## src/rtl/pb_fill_engine.sv

```systemverilog
// Rectangle-fill engine for the 4-bit pixel buffer: clips one command to the frame and writes one pixel per clock.
// Build option: define FILL_CHECKER_EN to alternate cmd_colour/cmd_colour_alt in a checkerboard on absolute x^y parity.
module pb_fill_engine #(
  parameter int FB_W = 160,
  parameter int FB_H = 120,
  parameter int XW   = 8,
  parameter int YW   = 7,
  parameter int AW   = 15
) (
  input  logic          clock,
  input  logic          reset_n,
  input  logic          start,
  input  logic [XW-1:0] cmd_x0,
  input  logic [YW-1:0] cmd_y0,
  input  logic [XW-1:0] cmd_w,
  input  logic [YW-1:0] cmd_h,
  input  logic [3:0]    cmd_colour,
  input  logic [3:0]    cmd_colour_alt,
  output logic [AW-1:0] pb_wraddr,
  output logic [3:0]    pb_data,
  output logic          pb_wren,
  output logic          busy,
  output logic          done
);

  localparam logic [XW:0]   FBW_X = (XW+1)'(FB_W);
  localparam logic [YW:0]   FBH_Y = (YW+1)'(FB_H);
  localparam logic [AW-1:0] FBW_A = AW'(FB_W);

  typedef enum logic [1:0] {S_IDLE, S_CLIP, S_FILL, S_DONE} state_t;
  state_t state_q, state_d;

  logic s1_q, s2_q, s3_q, rise;

  logic [XW-1:0] x0_q, x0_d, w_q, w_d, x_q, x_d, x_last_q, x_last_d;
  logic [YW-1:0] y0_q, y0_d, h_q, h_d, y_q, y_d, y_last_q, y_last_d;
  logic [3:0]    colour_q, colour_d;
  logic [AW-1:0] row_base_q, row_base_d;
  logic [AW-1:0] pb_wraddr_q, pb_wraddr_d;
  logic [3:0]    pb_data_q, pb_data_d;
  logic          pb_wren_q, pb_wren_d, busy_q, busy_d, done_q, done_d;

`ifdef FILL_CHECKER_EN
  logic [3:0] alt_q, alt_d;
`else
  logic unused_alt;
  assign unused_alt = &{1'b0, cmd_colour_alt};
`endif

  // start comes straight from a PIO in another clock domain
  always_ff @(posedge clock) begin
    if (!reset_n) begin
      s1_q <= 1'b0;
      s2_q <= 1'b0;
      s3_q <= 1'b0;
    end else begin
      s1_q <= start;
      s2_q <= s1_q;
      s3_q <= s2_q;
    end
  end
  assign rise = s2_q & ~s3_q;

  // Clip arithmetic is one bit wider than the fields so x0+w cannot wrap.
  logic [XW:0]   x_end, x_lim;
  logic [YW:0]   y_end, y_lim;
  logic [XW-1:0] x_last_c;
  logic [YW-1:0] y_last_c;
  logic [AW-1:0] rb_c;
  logic          clip_empty, at_last;

  assign x_end      = {1'b0, x0_q} + {1'b0, w_q};
  assign y_end      = {1'b0, y0_q} + {1'b0, h_q};
  assign x_lim      = (x_end > FBW_X) ? FBW_X : x_end;
  assign y_lim      = (y_end > FBH_Y) ? FBH_Y : y_end;
  assign x_last_c   = XW'(x_lim - (XW+1)'(1));
  assign y_last_c   = YW'(y_lim - (YW+1)'(1));
  assign rb_c       = AW'(y0_q) * FBW_A;
  assign clip_empty = (w_q == '0) || (h_q == '0) ||
                      ({1'b0, x0_q} >= FBW_X) || ({1'b0, y0_q} >= FBH_Y);
  assign at_last    = (x_q == x_last_q) && (y_q == y_last_q);

  // Position of the pixel to present on the next edge; row base advances by addition only.
  logic [XW-1:0] pos_x;
  logic [YW-1:0] pos_y;
  logic [AW-1:0] pos_row;
  logic [3:0]    pos_colour;

  always_comb begin
    if (state_q == S_CLIP) begin
      pos_x   = x0_q;
      pos_y   = y0_q;
      pos_row = rb_c;
    end else if (x_q == x_last_q) begin
      pos_x   = x0_q;
      pos_y   = y_q + YW'(1);
      pos_row = row_base_q + FBW_A;
    end else begin
      pos_x   = x_q + XW'(1);
      pos_y   = y_q;
      pos_row = row_base_q;
    end
`ifdef FILL_CHECKER_EN
    pos_colour = (pos_x[0] ^ pos_y[0]) ? alt_q : colour_q;
`else
    pos_colour = colour_q;
`endif
  end

  always_ff @(posedge clock) begin
    if (!reset_n) state_q <= S_IDLE;
    else          state_q <= state_d;
  end

  always_comb begin
    state_d = state_q;
    case (state_q)
      S_IDLE:  if (rise) state_d = S_CLIP;
      S_CLIP:  state_d = clip_empty ? S_DONE : S_FILL;
      S_FILL:  if (at_last) state_d = S_DONE;
      S_DONE:  state_d = S_IDLE;
      default: state_d = S_IDLE;
    endcase
  end

  logic emit;

  always_comb begin
    emit        = 1'b0;
    x0_d        = x0_q;
    y0_d        = y0_q;
    w_d         = w_q;
    h_d         = h_q;
    colour_d    = colour_q;
`ifdef FILL_CHECKER_EN
    alt_d       = alt_q;
`endif
    x_d         = x_q;
    y_d         = y_q;
    x_last_d    = x_last_q;
    y_last_d    = y_last_q;
    row_base_d  = row_base_q;
    pb_wraddr_d = pb_wraddr_q;
    pb_data_d   = pb_data_q;
    pb_wren_d   = 1'b0;
    busy_d      = busy_q;
    done_d      = done_q;
    case (state_q)
      S_IDLE: begin
        if (rise) begin
          x0_d     = cmd_x0;
          y0_d     = cmd_y0;
          w_d      = cmd_w;
          h_d      = cmd_h;
          colour_d = cmd_colour;
`ifdef FILL_CHECKER_EN
          alt_d    = cmd_colour_alt;
`endif
          busy_d   = 1'b1;
          done_d   = 1'b0;
        end
      end
      S_CLIP: begin
        if (clip_empty) begin
          busy_d = 1'b0;
          done_d = 1'b1;
        end else begin
          x_last_d = x_last_c;
          y_last_d = y_last_c;
          emit     = 1'b1;
        end
      end
      S_FILL: begin
        if (at_last) begin
          busy_d = 1'b0;
          done_d = 1'b1;
        end else begin
          emit = 1'b1;
        end
      end
      default: ;
    endcase
    if (emit) begin
      x_d         = pos_x;
      y_d         = pos_y;
      row_base_d  = pos_row;
      pb_wraddr_d = pos_row + AW'(pos_x);
      pb_data_d   = pos_colour;
      pb_wren_d   = 1'b1;
    end
  end

  always_ff @(posedge clock) begin
    if (!reset_n) begin
      x0_q        <= '0;
      y0_q        <= '0;
      w_q         <= '0;
      h_q         <= '0;
      colour_q    <= '0;
`ifdef FILL_CHECKER_EN
      alt_q       <= '0;
`endif
      x_q         <= '0;
      y_q         <= '0;
      x_last_q    <= '0;
      y_last_q    <= '0;
      row_base_q  <= '0;
      pb_wraddr_q <= '0;
      pb_data_q   <= '0;
      pb_wren_q   <= 1'b0;
      busy_q      <= 1'b0;
      done_q      <= 1'b0;
    end else begin
      x0_q        <= x0_d;
      y0_q        <= y0_d;
      w_q         <= w_d;
      h_q         <= h_d;
      colour_q    <= colour_d;
`ifdef FILL_CHECKER_EN
      alt_q       <= alt_d;
`endif
      x_q         <= x_d;
      y_q         <= y_d;
      x_last_q    <= x_last_d;
      y_last_q    <= y_last_d;
      row_base_q  <= row_base_d;
      pb_wraddr_q <= pb_wraddr_d;
      pb_data_q   <= pb_data_d;
      pb_wren_q   <= pb_wren_d;
      busy_q      <= busy_d;
      done_q      <= done_d;
    end
  end

  assign pb_wraddr = pb_wraddr_q;
  assign pb_data   = pb_data_q;
  assign pb_wren   = pb_wren_q;
  assign busy      = busy_q;
  assign done      = done_q;

endmodule
```

## config.mk

```make
export PLATFORM = asap7
export DESIGN_NAME = pb_fill_engine
export DESIGN_NICKNAME = d
export VERILOG_FILES = /design/src/rtl/pb_fill_engine.sv
export SDC_FILE = /design/constraint.sdc
export NUM_CORES = 1
export LEC_CHECK = 0
export BUFFER_PORTS_ARGS = -buffer_cell BUFx4_ASAP7_75t_R
export CAP_MARGIN = 20
export CORE_UTILIZATION = 41
export CORNER = BC
export DETAILED_ROUTE_END_ITERATION = 6
export GPL_TIMING_DRIVEN = 1
export MAX_ROUTING_LAYER = M5
export PLACE_DENSITY = 0.74
export SYNTH_ARGS = -nofsm -noshare
export SYNTH_HDL_FRONTEND = slang
export SYNTH_SLANG_ARGS = --single-unit
```

## constraint.sdc

```tcl
# times in ps, capacitances in fF
create_clock -name clock -period 342 [get_ports clock]
set_input_delay 51.3 -clock clock [delete_from_list [all_inputs] [get_ports clock]]
set_output_delay 51.3 -clock clock [all_outputs]
set_load 1 [all_outputs]
```

## asap7_excerpts/config.mk

```make
# From asap7/config.mk (excerpt)
# A value set with ?= is a default, which the design's own settings replace.
export DONT_USE_CELLS          = *x1p*_ASAP7* *xp*_ASAP7*
export DONT_USE_CELLS          += SDF* ICG*
export IO_PLACER_H             ?= M4
export IO_PLACER_V             ?= M5
export PLACE_DENSITY ?= 0.60
export MIN_ROUTING_LAYER       ?= M2
export MIN_CLK_ROUTING_LAYER   ?= M4
export MAX_ROUTING_LAYER       ?= M7
```

## asap7_excerpts/tech.lef

```lef
# From asap7/lef/asap7_tech_1x_201209.lef (excerpt)
LAYER M1
  TYPE ROUTING ;
  DIRECTION VERTICAL ;
  PITCH 0.036 ;
  WIDTH 0.018 ;
END M1
LAYER M2
  TYPE ROUTING ;
  DIRECTION HORIZONTAL ;
  WIDTH 0.018 ;
  PITCH 0.045 0.036 ;
END M2
LAYER M3
  TYPE ROUTING ;
  DIRECTION VERTICAL ;
  PITCH 0.036 ;
  WIDTH 0.018 ;
END M3
LAYER M4
  TYPE ROUTING ;
  DIRECTION HORIZONTAL ;
  PITCH 0.048 ;
  WIDTH 0.024 ;
END M4
LAYER M5
  TYPE ROUTING ;
  DIRECTION VERTICAL ;
  PITCH 0.048 ;
  WIDTH 0.024 ;
END M5
LAYER M6
  TYPE ROUTING ;
  DIRECTION HORIZONTAL ;
  PITCH 0.064 ;
  WIDTH 0.032 ;
END M6
LAYER M7
  TYPE ROUTING ;
  DIRECTION VERTICAL ;
  PITCH 0.064 ;
  WIDTH 0.032 ;
  TYPE ROUTING ;
  DIRECTION VERTICAL ;
END M7
# From asap7/lef/asap7sc7p5t_28_R_1x_220121a.lef (excerpt)
SITE asap7sc7p5t
  CLASS CORE ;
  SIZE 0.054 BY 0.270 ;
END asap7sc7p5t
```

## asap7_excerpts/setRC.tcl

```tcl
# From asap7/setRC.tcl (excerpt)
# Resistance in kohm and capacitance in fF, per um of wire. Final timing uses extracted values instead.
set_layer_rc -layer M2 -resistance 4.62311E-02 -capacitance 1.84542E-01
set_layer_rc -layer M3 -resistance 3.63251E-02 -capacitance 1.53955E-01
set_layer_rc -layer M4 -resistance 2.03083E-02 -capacitance 1.89434E-01
set_layer_rc -layer M5 -resistance 1.93005E-02 -capacitance 1.71593E-01
set_layer_rc -layer M6 -resistance 1.18619E-02 -capacitance 1.76146E-01
set_layer_rc -layer M7 -resistance 1.25311E-02 -capacitance 1.47030E-01
set_wire_rc -signal -resistance 3.23151E-02 -capacitance 1.73323E-01
set_wire_rc -clock -resistance 5.13971E-02 -capacitance 1.44549E-01
```

## asap7_excerpts/cells.lib

```liberty
/* Parts of the Liberty data used for synthesis and timing (excerpt, values as in the source). It
   holds, for a selection of cell families, the type with the most instances after synthesis of run
   1. Some cells of the worst setup path after layout of run 1 are included. Delay tables are given
   for some arcs of that path, cut to the rows and columns near its slews and loads. Of an arc's
   conditions, only those that set its delay on the path are kept. Units and nominal conditions, the
   same in each file, are given once. Everything else is left out. */
/* asap7/lib/NLDM/asap7sc7p5t_AO_RVT_FF_nldm_211120.lib.gz */
library (asap7sc7p5t_AO_RVT_FF_nldm_211120) {
  delay_model : table_lookup;
  capacitive_load_unit (1,ff);
  leakage_power_unit : "1pW";
  time_unit : "1ps";
  voltage_unit : "1V";
  input_threshold_pct_fall : 50;
  input_threshold_pct_rise : 50;
  nom_temperature : 0;
  nom_voltage : 0.77;
  output_threshold_pct_fall : 50;
  output_threshold_pct_rise : 50;
  slew_lower_threshold_pct_fall : 10;
  slew_lower_threshold_pct_rise : 10;
  slew_upper_threshold_pct_fall : 90;
  slew_upper_threshold_pct_rise : 90;
  operating_conditions (PVT_0P77V_0C) {
    process : 1;
    temperature : 0;
    voltage : 0.77;
  }
  lu_table_template (delay_template_7x7_x1) {
    variable_1 : input_net_transition;
    variable_2 : total_output_net_capacitance;
  }
  cell (AO21x2_ASAP7_75t_R) {
    area : 0.10206;
    pin (Y) {
      direction : output;
      function : "(A1 * A2) + (B)";
      timing () {
        related_pin : "A1";
        timing_sense : positive_unate;
        timing_type : combinational;
        cell_rise (delay_template_7x7_x1) {
          index_1 ("5, 10, 20");
          index_2 ("2.88, 5.76");
          values ( \
            "17.5119, 21.8727", \
            "18.4379, 22.793", \
            "20.1772, 24.5338" \
          );
        }
      }
    }
    pin (A1) {
      direction : input;
      capacitance : 0.619635;
      rise_capacitance : 0.619635;
      fall_capacitance : 0.612907;
    }
    pin (A2) {
      direction : input;
      capacitance : 0.635558;
      rise_capacitance : 0.635482;
      fall_capacitance : 0.635558;
    }
    pin (B) {
      direction : input;
      capacitance : 0.635811;
      rise_capacitance : 0.628616;
      fall_capacitance : 0.635811;
    }
  }
}
/* asap7/lib/NLDM/asap7sc7p5t_INVBUF_RVT_FF_nldm_220122.lib.gz */
library (asap7sc7p5t_INVBUF_RVT_FF_nldm_211120) {
  cell (INVx1_ASAP7_75t_R) {
    area : 0.04374;
    leakage_power () {
      value : 32.6162;
    }
    pin (Y) {
      direction : output;
      function : "!A";
    }
    pin (A) {
      direction : input;
      capacitance : 0.683716;
      rise_capacitance : 0.683678;
      fall_capacitance : 0.683716;
    }
  }
}
/* asap7/lib/NLDM/asap7sc7p5t_OA_RVT_FF_nldm_211120.lib.gz */
library (asap7sc7p5t_OA_RVT_FF_nldm_211120) {
  lu_table_template (delay_template_7x7_x1) {
    variable_1 : input_net_transition;
    variable_2 : total_output_net_capacitance;
  }
  cell (OA211x2_ASAP7_75t_R) {
    area : 0.11664;
    leakage_power () {
      value : 109.87;
    }
    pin (Y) {
      direction : output;
      function : "(A1 * B * C) + (A2 * B * C)";
      timing () {
        related_pin : "B";
        timing_sense : positive_unate;
        timing_type : combinational;
        when : "(A1 * !A2 * C)";
        cell_rise (delay_template_7x7_x1) {
          index_1 ("5, 10");
          index_2 ("1.44, 2.88");
          values ( \
            "19.9853, 22.859", \
            "21.0047, 23.8775" \
          );
        }
      }
    }
    pin (A1) {
      direction : input;
      capacitance : 0.541166;
      rise_capacitance : 0.536639;
      fall_capacitance : 0.541166;
    }
    pin (A2) {
      direction : input;
      capacitance : 0.570419;
      rise_capacitance : 0.570067;
      fall_capacitance : 0.570419;
    }
    pin (B) {
      direction : input;
      capacitance : 0.437017;
      rise_capacitance : 0.437017;
      fall_capacitance : 0.430291;
    }
    pin (C) {
      direction : input;
      capacitance : 0.447261;
      rise_capacitance : 0.447261;
      fall_capacitance : 0.439142;
    }
  }
}
/* asap7/lib/NLDM/asap7sc7p5t_SIMPLE_RVT_FF_nldm_211120.lib.gz */
library (asap7sc7p5t_SIMPLE_RVT_FF_nldm_250407) {
  lu_table_template (delay_template_7x7) {
    variable_1 : input_net_transition;
    variable_2 : total_output_net_capacitance;
  }
  cell (FAx1_ASAP7_75t_R) {
    area : 0.20412;
    pin (CON) {
      direction : output;
      function : "(!A * !B) + (!A * !CI) + (!B * !CI)";
      timing () {
        related_pin : "CI";
        timing_sense : negative_unate;
        timing_type : combinational;
        when : "(!A * B)";
        cell_rise (delay_template_7x7) {
          index_1 ("10, 20, 40");
          index_2 ("1.44, 2.88");
          values ( \
            "18.8075, 26.4331", \
            "21.8717, 29.5052", \
            "27.7676, 35.8551" \
          );
        }
      }
    }
    pin (SN) {
      direction : output;
      function : "(A * B * !CI) + (A * !B * CI) + (!A * B * CI) + (!A * !B * !CI)";
    }
    pin (A) {
      direction : input;
      capacitance : 2.04328;
      rise_capacitance : 2.04328;
      fall_capacitance : 2.0414;
    }
    pin (B) {
      direction : input;
      capacitance : 2.24198;
      rise_capacitance : 2.23871;
      fall_capacitance : 2.24198;
    }
    pin (CI) {
      direction : input;
      capacitance : 1.65129;
      rise_capacitance : 1.64904;
      fall_capacitance : 1.65129;
    }
  }
  cell (NAND2x1_ASAP7_75t_R) {
    area : 0.08748;
    cell_leakage_power : 73.0228;
    leakage_power () {
      value : 73.0228;
    }
    pin (Y) {
      direction : output;
      function : "(!A) + (!B)";
    }
    pin (A) {
      direction : input;
      capacitance : 1.07898;
      rise_capacitance : 1.07898;
      fall_capacitance : 1.04531;
    }
    pin (B) {
      direction : input;
      capacitance : 1.08055;
      rise_capacitance : 1.07894;
      fall_capacitance : 1.08055;
    }
  }
  cell (XOR2x2_ASAP7_75t_R) {
    area : 0.16038;
    pin (Y) {
      direction : output;
      function : "(A * !B) + (!A * B)";
      timing () {
        related_pin : "A";
        timing_sense : positive_unate;
        timing_type : combinational;
        when : "!B";
        cell_fall (delay_template_7x7) {
          index_1 ("5, 10");
          index_2 ("1.44, 2.88");
          values ( \
            "18.7489, 21.3266", \
            "20.2846, 22.86" \
          );
        }
      }
    }
    pin (A) {
      direction : input;
      capacitance : 0.995826;
      rise_capacitance : 0.918719;
      fall_capacitance : 0.995826;
    }
    pin (B) {
      direction : input;
      capacitance : 1.08174;
      rise_capacitance : 1.08174;
      fall_capacitance : 1.0752;
    }
  }
}
/* asap7/lib/NLDM/asap7sc7p5t_SEQ_RVT_FF_nldm_220123.lib */
library (asap7sc7p5t_SEQ_RVT_FF_nldm_220123) {
  cell (DFFHQNx1_ASAP7_75t_R) {
    area : 0.2916;
    leakage_power () {
      value : 150.698;
    }
    pin (QN) {
      direction : output;
      function : "IQN";
    }
    pin (CLK) {
      direction : input;
      capacitance : 0.52201;
      rise_capacitance : 0.517449;
      fall_capacitance : 0.52201;
    }
    pin (D) {
      direction : input;
      capacitance : 0.62135;
      rise_capacitance : 0.62135;
      fall_capacitance : 0.619256;
    }
    ff (IQN,IQNN) {
      clocked_on : "CLK";
      next_state : "!D";
    }
  }
}
```

# ---- Use of the excerpt's cells after synthesis of run 1
# lib_cell n area_um2
set synth_cells_by_type {}
lappend synth_cells_by_type {DFFHQNx1 106 30.910}
lappend synth_cells_by_type {NAND2x1 86 7.523}
lappend synth_cells_by_type {OA211x2 75 8.748}
lappend synth_cells_by_type {INVx1 64 2.799}
lappend synth_cells_by_type {XOR2x2 25 4.010}
lappend synth_cells_by_type {AO21x2 6 0.612}
lappend synth_cells_by_type {FAx1 5 1.021}
lappend synth_cells_by_type {{types not in the excerpt (38)} 460 51.555}
lappend synth_cells_by_type {{all cells} 827 107.178}

# ---- Cell delays on the worst setup path of the routed design of run 1
# Extracted parasitics: loads include the wires, and delays are computed at the effective capacitance, not at the whole load.
dict set report layout_path_start {
  kind {reg-to-reg}
  launch_clk_at_ps 51.9
}
# lib_cell pins edges wire_delay_in_ps in_slew_ps fanout load_cap_fF arc_delay_ps out_arrival_ps
set layout_path_arcs {}
lappend layout_path_arcs {DFFHQNx1 {CLK to QN} {rise to fall} 0.0 25.1 3 3.25 47.8 99.7}
lappend layout_path_arcs {BUFx3 {A to Y} {fall to fall} 0.4 27.1 1 1.12 18.1 118.2}
lappend layout_path_arcs {XOR2x2 {A to Y} {fall to fall} 0.1 6.0 2 1.38 18.9 137.2}
lappend layout_path_arcs {OR4x2 {A to Y} {fall to fall} 0.1 8.4 2 1.69 29.1 166.4}
lappend layout_path_arcs {OA21x2 {A1 to Y} {fall to fall} 0.2 12.6 1 0.75 17.4 184.0}
lappend layout_path_arcs {OA21x2 {A2 to Y} {fall to fall} 0.1 6.3 2 2.47 19.0 203.0}
lappend layout_path_arcs {FAx1 {CI to CON} {fall to rise} 0.1 10.8 3 2.59 25.1 228.2}
lappend layout_path_arcs {AO211x2 {C to Y} {rise to rise} 0.2 44.1 2 1.45 25.4 253.9}
lappend layout_path_arcs {AO21x1 {A2 to Y} {rise to rise} 0.1 9.7 1 0.84 14.1 268.0}
lappend layout_path_arcs {AO21x1 {A1 to Y} {rise to rise} 0.1 8.4 2 2.34 17.5 285.6}
lappend layout_path_arcs {AO211x2 {A2 to Y} {rise to rise} 0.4 17.4 4 3.13 25.6 311.6}
lappend layout_path_arcs {AO21x2 {A1 to Y} {rise to rise} 0.5 14.8 4 3.28 19.8 331.9}
lappend layout_path_arcs {OR2x2 {B to Y} {rise to rise} 0.3 14.1 2 1.68 16.5 348.7}
lappend layout_path_arcs {OA211x2 {B to Y} {rise to rise} 0.1 9.2 1 0.62 19.2 368.0}
lappend layout_path_arcs {OA21x2 {A1 to Y} {rise to rise} 0.0 9.0 1 0.65 15.6 383.6}
dict set report layout_path_end {
  arrival_time_ps 383.6
  t_required_ps 386.2
  slack_ps 2.6
}

==> results of run 1 <==
[worst paths after layout]
check	from	endpoint	cells past startpoint	slack, ps
min	start	s1_q	2	14
max reg2reg	x_last_q[6]	pb_wraddr[13]	14	3
max	x_last_q[6]	pb_wraddr[13]	14	3
min reg2reg	s1_q	s2_q	1	34
[cell type report]
cell class,count,area (um2),area share (%)
inverters,65,2.86,2.37
multi-input cells,594,68.4,56.7
clock buffers,11,1.47,1.22
well taps,118,3.44,2.85
repair buffers,132,12.6,10.4
flip-flops and latches,106,30.9,25.6
clock inverters,5,0.991,0.821
[power breakdown]
group          internal, W  switching [W]
Clock             0.000125       0.000185
Sequential        0.000645      0.0000913
Combinational      0.00143        0.00124
Total              0.00220        0.00151
[routing by layer]
layer  global-route usage (%)  up-vias
M7                          -        -
M3                       15.1      334
M1                          -     3004
M4                       2.03       27
M6                          -        0
M5                       1.12        0
M2                       19.7     4051
[metrics by stage]
| stage | utilization [%] | TNS, ps | setup slack [ps] |
|---|---|---|---|
| final | 47.1 | 0 | 2.59 |
| after global routing | 47.1 | -9.45 | -3.54 |
| after CTS | 47.0 | 0 | 0.283 |
| after detailed placement | 46.0 | -2.63 | -1.56 |
| after floorplan | - | -91.1 | -26.1 |
| after global placement | 46.0 | 0 | 0.389 |
[synthesized netlist by cell type, types with 3 or more instances]
master	number	area, um2
AND3x1	25	2.19
AOI22x1	3	0.437
AO221x1	3	0.437
BUFx3	4	0.350
NAND3x1	4	0.642
INVx1	64	2.80
AOI221x1	5	1.02
AO21x1	51	4.46
OR4x2	4	0.467
XNOR2x1	4	0.700
MAJx2	18	2.36
OR2x2	16	1.40
XOR2x2	25	4.01
AO32x1	6	0.700
AO31x2	5	1.17
XNOR2x2	60	9.62
DFFHQNx1	106	30.9
AND2x2	32	2.80
AO22x1	4	0.525
AO21x2	6	0.612
NAND2x1	86	7.52
AOI21x1	8	0.933
OR3x1	23	2.01
NOR2x1	32	2.80
AO211x2	5	1.17
BUFx6f	7	1.02
OA31x2	5	1.09
AND4x1	14	1.43
OR4x1	9	0.919
OA21x2	32	3.27
FAx1	5	1.02
AOI211x1	4	0.700
OAI21x1	14	1.63
OA211x2	75	8.75
BUFx2	50	3.65
[state kept, by name, summed over array words and instances (netlist names), 8 cells and up]
signal and flops:
pb_wraddr 15, row_base_q 15, w_q 8, x0_q 8, x_last_q 8, x_q 8
[critical path: cells and delay by family, from the launching register on]
kind | cells | cell delay, ps
compound gates | 9 | 174
flops | 1 | 48
simple gates | 2 | 46
fa+ha+maj | 1 | 25
xor+xnor | 1 | 19
buf+inv | 1 | 18
[repair_timing]
action / CTS / global route
resized for setup: 0 / 1
endpoints found under the setup margin: 1 / 5
setup buffers: 0 / 3
pin swaps: 1 / 10
[cells by family (layout without fill, tap and decap cells)]
logic type,count (synthesis),count (layout),synth area share (%)
simple gates,252,252,21.5
compound gates,229,229,25.5
buf+inv,127,213,7.45
flops,106,106,28.8
xor+xnor,90,90,13.5
fa+ha+maj,23,23,3.16
==> impl_metrics.ini, run 1 <==
[outcome]
status = finished, final reports clean

[route]
drt_iter0_drc = 202
drt-wirelength-per-cell_um = 2.03
routed_wl_um = 2100
num_vias = 7416
first_pass_iters = 4
routed.top_layer = M5
ant_nets = 0
wl_m2_um = 906
m4_length_um = 175
drc_errors = 0
wl_m3_um = 990
vias_per_cell = 7.19

[critical_path]
crit_fanout = 4
required_ps = 386
cp_common_cell = OA21x2
crit_path_top_delay_cell = DFFHQNx1
worstPathCellList = BUFx3, XOR2x2, OR4x2, OA21x2, OA21x2, FAx1, AO211x2, AO21x1, AO21x1, AO211x2, AO21x2, OR2x2, OA211x2, OA21x2
worstSetupEndpointType = flop
max_stage_delay_ps = 48
arrival_ps = 384
cp-start-kind = flop
crit_type = flop to flop

[final_layout]
antenna_cells = 0
nFillCells = 1264
final_cell_mix = DFFHQNx1, NAND2x1, OA211x2, BUFx3, BUFx4
final_area_um2 = 121
final_common_cell = DFFHQNx1
instances_no_fill = 1031
fin_nets = 954
area_delta_synth_final_pct = 12.6
drive_above_1_share_pct = 48.5

[sta]
slew_headroom_pct = 65.6
finalHoldViolCount = 0
min_period_over_period_pct = 99.2
worst_pin_slew_ps = 110
rsz0062_at_grt = yes
clock.fmax_mhz = 2950
slew_viol_final = 0
skew_ps = 4.87
timing.hold.ws_ps = 13.6
final.min_clock_period_ps = 339
setup_violations = 0

[global_route]
grt_max_degree = 56
grt_pass1_vias = 6814
grt_pass1_wl_um = 3330
overflow = 0
track_usage_pct = 10.1

[power_and_ir_drop]
p_leak_nw = 87.0
p_per_area_nw_per_um2 = 30800
vdd_ir_drop_max_mv = 16.7
p_total_w = 0.00372

[cts]
htree_levels = 3
cts_buffer_depth = 2
cts_tree = built
cts.sinks = 106
cts_hold_buf = 0
cts_buffers = 9
clkTransAtPathRegs_ps = 26
worstSkewPairLatency_ps = 53
cts_root_buffer = BUFx4

[yosys]
ys_types = 45
synthFlopType = DFFHQNx1
synth_area_um2 = 107
async_reset_ff_share_pct = 0
synth_cells = 827
avgSynthCellArea_um2 = 0.130
yosysSeqAreaShare_pct = 28.8
yosys_warnings = 1
syn-num-nets = 873
synth_seq_cells = 106

[place]
io_buffers = 58
gp_congestion = 0.614
hpwl_um = 1610
place_inst = 1012
placed_area_um2 = 118

[floorplanning]
die_h_um = 18.2
coreArea_um2 = 256
ios = 63
die_area_um2 = 330
fp-row-count = 59
initial_core_util_pct = 41.8
die_w_um = 18.2

[job]
maxCapViolCount = 0

[worst_hold_path]
holdCritPathClass = input pin to flop
Note: power is estimated with default switching activity, not from simulation.
==> inputs of run 2 (changes only) <==
- CORE_UTILIZATION: 41 -> 45
- PLACE_DENSITY: 0.74 -> 0.79
==> run 2 against run 1 <==
  * The run now ends with setup timing unresolved
  * Cell count decreased by 0.78%
  * Sequential power barely moved
  * Largest cell class unchanged
  * Routed wire length shrank 1.4%
  * Cell area fell by 0.33%
  * Critical path depth unchanged
  * Critical endpoint unchanged
==> impl_metrics.ini, run 2 (synthesis results as in run 1) <==
[sta]
min_period_over_period_pct = 100
clock.fmax_mhz = 2920
fin_setup_tns_ps = -0.117
final.min_clock_period_ps = 342
finalHoldViolCount = 0
worst_pin_slew_ps = 98.7
slew_viol_final = 0
slew_headroom_pct = 69.2
rsz0062_at_grt = yes
setup_ws_ps = -0.117
setup_violations = 1
skew_ps = 4.71

[critical_path]
cp_common_cell = OA21x2
endpoint = pb_wraddr[13]
reg2reg_to = pb_wraddr[13]
worstSetupEndpointType = flop
crit_type = flop to flop
reg2reg_depth = 14
required_ps = 386
cp-start-kind = flop
critPathLaunch = x_q[1]
cp.depth = 14
cp_num_buf_inv = 1
max_stage_delay_ps = 47
crit_fanout = 4
r2r-start = x_q[1]
worstPathCellList = BUFx3, XOR2x2, OR4x2, OA21x2, OA21x2, FAx1, AO211x2, AO21x1, AO21x1, AO211x2, AO21x2, OR2x2, OA211x2, OA21x2
crit_family = compound AO/OA/AOI/OAI gates
arrival_ps = 386
ff2ff_setup_slack_ps = -0.1
crit_path_top_delay_cell = DFFHQNx1

[route]
first_pass_iters = 4
vias_per_cell = 7.31
routed_wl_um = 2070
ant_nets = 0
drc_errors = 0
drt_iter0_drc = 173
num_vias = 7474
drt-wirelength-per-cell_um = 2.02

[floorplanning]
ios = 63
die_w_um = 17.4
die_h_um = 17.4
initial_core_util_pct = 46.1
fp-row-count = 56
die_area_um2 = 304
coreArea_um2 = 233

[global_route]
grt_pass1_wl_um = 3290
grt_pass1_vias = 6872
track_usage_pct = 10.8
overflow = 0
grt_max_degree = 66

[outcome]
violations = setup timing
status = complete, but fails checks

[power_and_ir_drop]
vdd_ir_drop_max_mv = 12.4
p_leak_nw = 86.9
p_per_area_nw_per_um2 = 30400
p_total_w = 0.00366

[final_layout]
final_common_cell = DFFHQNx1
fin_nets = 952
area_delta_synth_final_pct = 12.3
final_cell_mix = DFFHQNx1, NAND2x1, OA211x2, BUFx3, BUFx4
drive_above_1_share_pct = 48.4
antenna_cells = 0
nFillCells = 1116

[cts]
cts_buffers = 9
cts.sinks = 106
worstSkewPairLatency_ps = 52
htree_levels = 3
clkTransAtPathRegs_ps = 27
cts_tree = built
cts_buffer_depth = 2
cts_hold_buf = 0
cts_root_buffer = BUFx4

[place]
hpwl_um = 1540
gp_congestion = 0.623
io_buffers = 58

[job]
maxCapViolCount = 0

[worst_hold_path]
holdCritPathClass = input pin to flop
==> run 2: how the worst min path moves through the flow <==
stage,from,to,slack (ps),depth (start not counted)
floorplan,s1_q,s2_q,33,1
global placement,s1_q,s2_q,33,1
detailed placement,s1_q,s2_q,33,1
CTS,start,s1_q,13,2
global route,start,s1_q,11,2
finish,start,s1_q,15,2
==> run 2: stage by stage <==
stage	utilization (%)	worst slack, ps	hold slack, ps	cell area, um2	cells
4_1_cts	51.5	0.799	13.3	120	1018
3_3_place_gp	50.2	-3.85	33.2	117	996
6_report	51.7	-0.117	14.8	120	1023
5_1_grt	51.7	-7.68	11.2	120	1023
3_5_place_dp	50.2	-6.74	33.1	117	996
2_1_floorplan	-	-26.1	32.8	108	827
==> run 2: per-layer routing <==
metal / up-vias / global-route usage, % / routed length [um]
M5: 0 / 1.22 / 20
M3: 375 / 16.1 / 980
M4: 21 / 2.69 / 206
M2: 4076 / 20.4 / 858
M7: - / - / 0
M6: 0 / - / 0
M1: 3002 / - / -
==> run 2: what timing repair did <==
action                     in CTS  in global routing
pin swaps                       3                 13
cloned                          0                  1
setup endpoints to repair       4                  5
setup buffers                   6                  4
gates resized for setup         0                  1
==> run 2: area by class of cell <==
type | instances | area, um2 | share of cell area, %
clock inverter | 5 | 0.991 | 0.824
multi-input combinational | 595 | 68.5 | 57.0
tap | 112 | 3.27 | 2.71
clock buffer | 11 | 1.47 | 1.22
inverter | 65 | 2.86 | 2.38
sequential | 106 | 30.9 | 25.7
timing repair buffer | 129 | 12.2 | 10.2
==> run 2: worst reg2reg max path: stages, from the launching register on <==
cell and delay (ps):
DFFHQNx1 47, BUFx3 17, XOR2x2 20, OR4x2 33
OA21x2 18, OA21x2 20, FAx1 24, AO211x2 25
AO21x1 14, AO21x1 18, AO211x2 26, AO21x2 21
OR2x2 17, OA211x2 19, OA21x2 15
==> run 2: where the power goes <==
part	internal (W)	switching (W)	leakage, nW
sequential	0.000645	0.0000914	17.5
clock	0.000125	0.000184	1.74
combinational	0.00139	0.00122	67.7
==> inputs of run 3 (changes only) <==
- TNS_END_PERCENT: unset -> 30
==> run 3 against run 2 <==
  * The flow now finishes without violations
  * Global-route usage about the same
  * Via count decreased by 0.17%
  * Count of clock-buffer cells in the layout is the same
  * Sequential share of layout area up 0.37 points
  * Routed wire length down 1.3%
  * First-iteration DRC count is 32% higher
  * Fmax increased by 0.51%
  * Sequential power is essentially flat
  * Clock power shrank 13%
  * Clock skew is 0.78 ps higher
  * Register-to-register slack better by 2 ps
  * Utilization decreased by 0.75 points
==> impl_metrics.ini, run 3 (synthesis results as in run 1) <==
[outcome]
status = finished, final reports clean

[final_layout]
final_common_cell = DFFHQNx1
antenna_cells = 0
final_area_um2 = 119
nFillCells = 1152
drive_above_1_share_pct = 47.6
final_cell_mix = DFFHQNx1, NAND2x1, OA211x2, BUFx4, INVx1
fin_nets = 941
instances_no_fill = 1012
area_delta_synth_final_pct = 10.6

[route]
first_pass_iters = 4
drc_errors = 0
drt-wirelength-per-cell_um = 2.01
vias_per_cell = 7.37
routed_wl_um = 2040
num_vias = 7461
drt_iter0_drc = 229
ant_nets = 0

[power_and_ir_drop]
clockPowerShare_pct = 7.4
swShare_pct = 41.4
power.share.combinational_pct = 72.1
seqPwrFrac_pct = 20.4
p_per_area_nw_per_um2 = 30500
vdd_ir_drop_max_mv = 13.7
p_sw_w = 0.00149
p_leak_nw = 84.9
p_int_w = 0.00212

[global_route]
overflow = 0
grt_max_degree = 69
track_usage_pct = 10.8
grt_pass1_vias = 6792
grt_pass1_wl_um = 3280

[critical_path]
crit_fanout = 4
crit_type = flop to flop
arrival_ps = 385
cp-start-kind = flop
required_ps = 387
reg2reg_depth = 14
worstSetupEndpointType = flop

[cts]
cts_buffer_depth = 2
cts_tree = built
htree_levels = 3
worstSkewPairLatency_ps = 53
cts_hold_buf = 0
clkTransAtPathRegs_ps = 25
cts_buffers = 9
cts_root_buffer = BUFx4
cts.sinks = 106

[floorplanning]
die_h_um = 17.4
coreArea_um2 = 233
initial_core_util_pct = 46.1
ios = 63
die_area_um2 = 304
die_w_um = 17.4
fp-row-count = 56

[sta]
finalHoldViolCount = 0
final.min_clock_period_ps = 340
rsz0062_at_grt = yes
clock.fmax_mhz = 2940
setup_violations = 0
skew_ps = 5.50
worst_pin_slew_ps = 156
slew_viol_final = 0
min_period_over_period_pct = 99.5
slew_headroom_pct = 51.4

[place]
placed_area_um2 = 117
io_buffers = 58
gp_congestion = 0.635
place_inst = 994
hpwl_um = 1570

[worst_hold_path]
hold_depth = 2
holdCritPathClass = input pin to flop

[job]
maxCapViolCount = 0
==> run 3: worst max-delay path, cell delays in order (launching register included) <==
cell	delay, ps
DFFHQNx2	50
BUFx3	17
XOR2x2	19
OR4x2	29
OA21x2	17
OA21x2	20
FAx1	26
AO211x2	26
AO21x1	14
AO21x1	17
AO211x2	25
AO21x2	20
OR2x2	16
OA211x2	19
OA21x2	16
==> run 3: final timing paths <==
check | from | to | slack [ps]
min reg2reg | s1_q | s2_q | 34
max reg2reg | x_q[6] | pb_wraddr[13] | 2
min | start | s1_q | 14
max | x_q[6] | pb_wraddr[13] | 2
==> run 3: power by group through the flow <==
stage               Combinational [W]  Clock (W)  Sequential [W]
floorplan                     0.00228          0        0.000737
global placement              0.00256          0        0.000758
detailed placement            0.00258          0        0.000759
CTS                           0.00259   0.000269        0.000738
global route                  0.00270   0.000281        0.000745
finish                        0.00260   0.000269        0.000738
==> run 3: routing by layer <==
layer	GRT usage, %	vias up	routed length [um]
M1	-	2978	-
M2	20.2	4067	839
M3	16.0	395	965
M4	2.92	21	215
M5	1.19	0	18
M6	-	0	0
M7	-	-	0
==> run 3: layout make-up <==
cell class,count,area (um2),area share (%)
Clock buffer,11,1.15,0.971
Tap cell,112,3.27,2.75
Timing Repair Buffer,119,11.4,9.64
Clock inverter,5,0.554,0.467
Sequential cell,106,30.9,26.1
Inverter,65,2.86,2.41
Multi-Input combinational cell,594,68.4,57.7
==> run 3: through the flow <==
| stage | worst slack [ps] | hold slack, ps | power [W] | util [%] | TNS (ps) |
|---|---|---|---|---|---|
| 2_1_floorplan | -26.1 | 32.8 | 0.00302 | - | -109 |
| 3_3_place_gp | -4.48 | 33.1 | 0.00332 | 50.1 | -7.17 |
| 3_5_place_dp | -6.33 | 33.7 | 0.00334 | 50.1 | -15.3 |
| 4_1_cts | 0.575 | 13.4 | 0.00360 | 50.9 | 0 |
| 5_1_grt | -5.81 | 11.1 | 0.00373 | 51.0 | -10.5 |
| 6_report | 1.62 | 13.8 | 0.00361 | 51.0 | 0 |
==> run 3: timing repair <==
action                     in CTS  in global routing
cloned                          0                  0
setup endpoints to repair       4                  5
pin swaps                       2                  5
resized for setup               1                  1
setup buffers                   1                  1
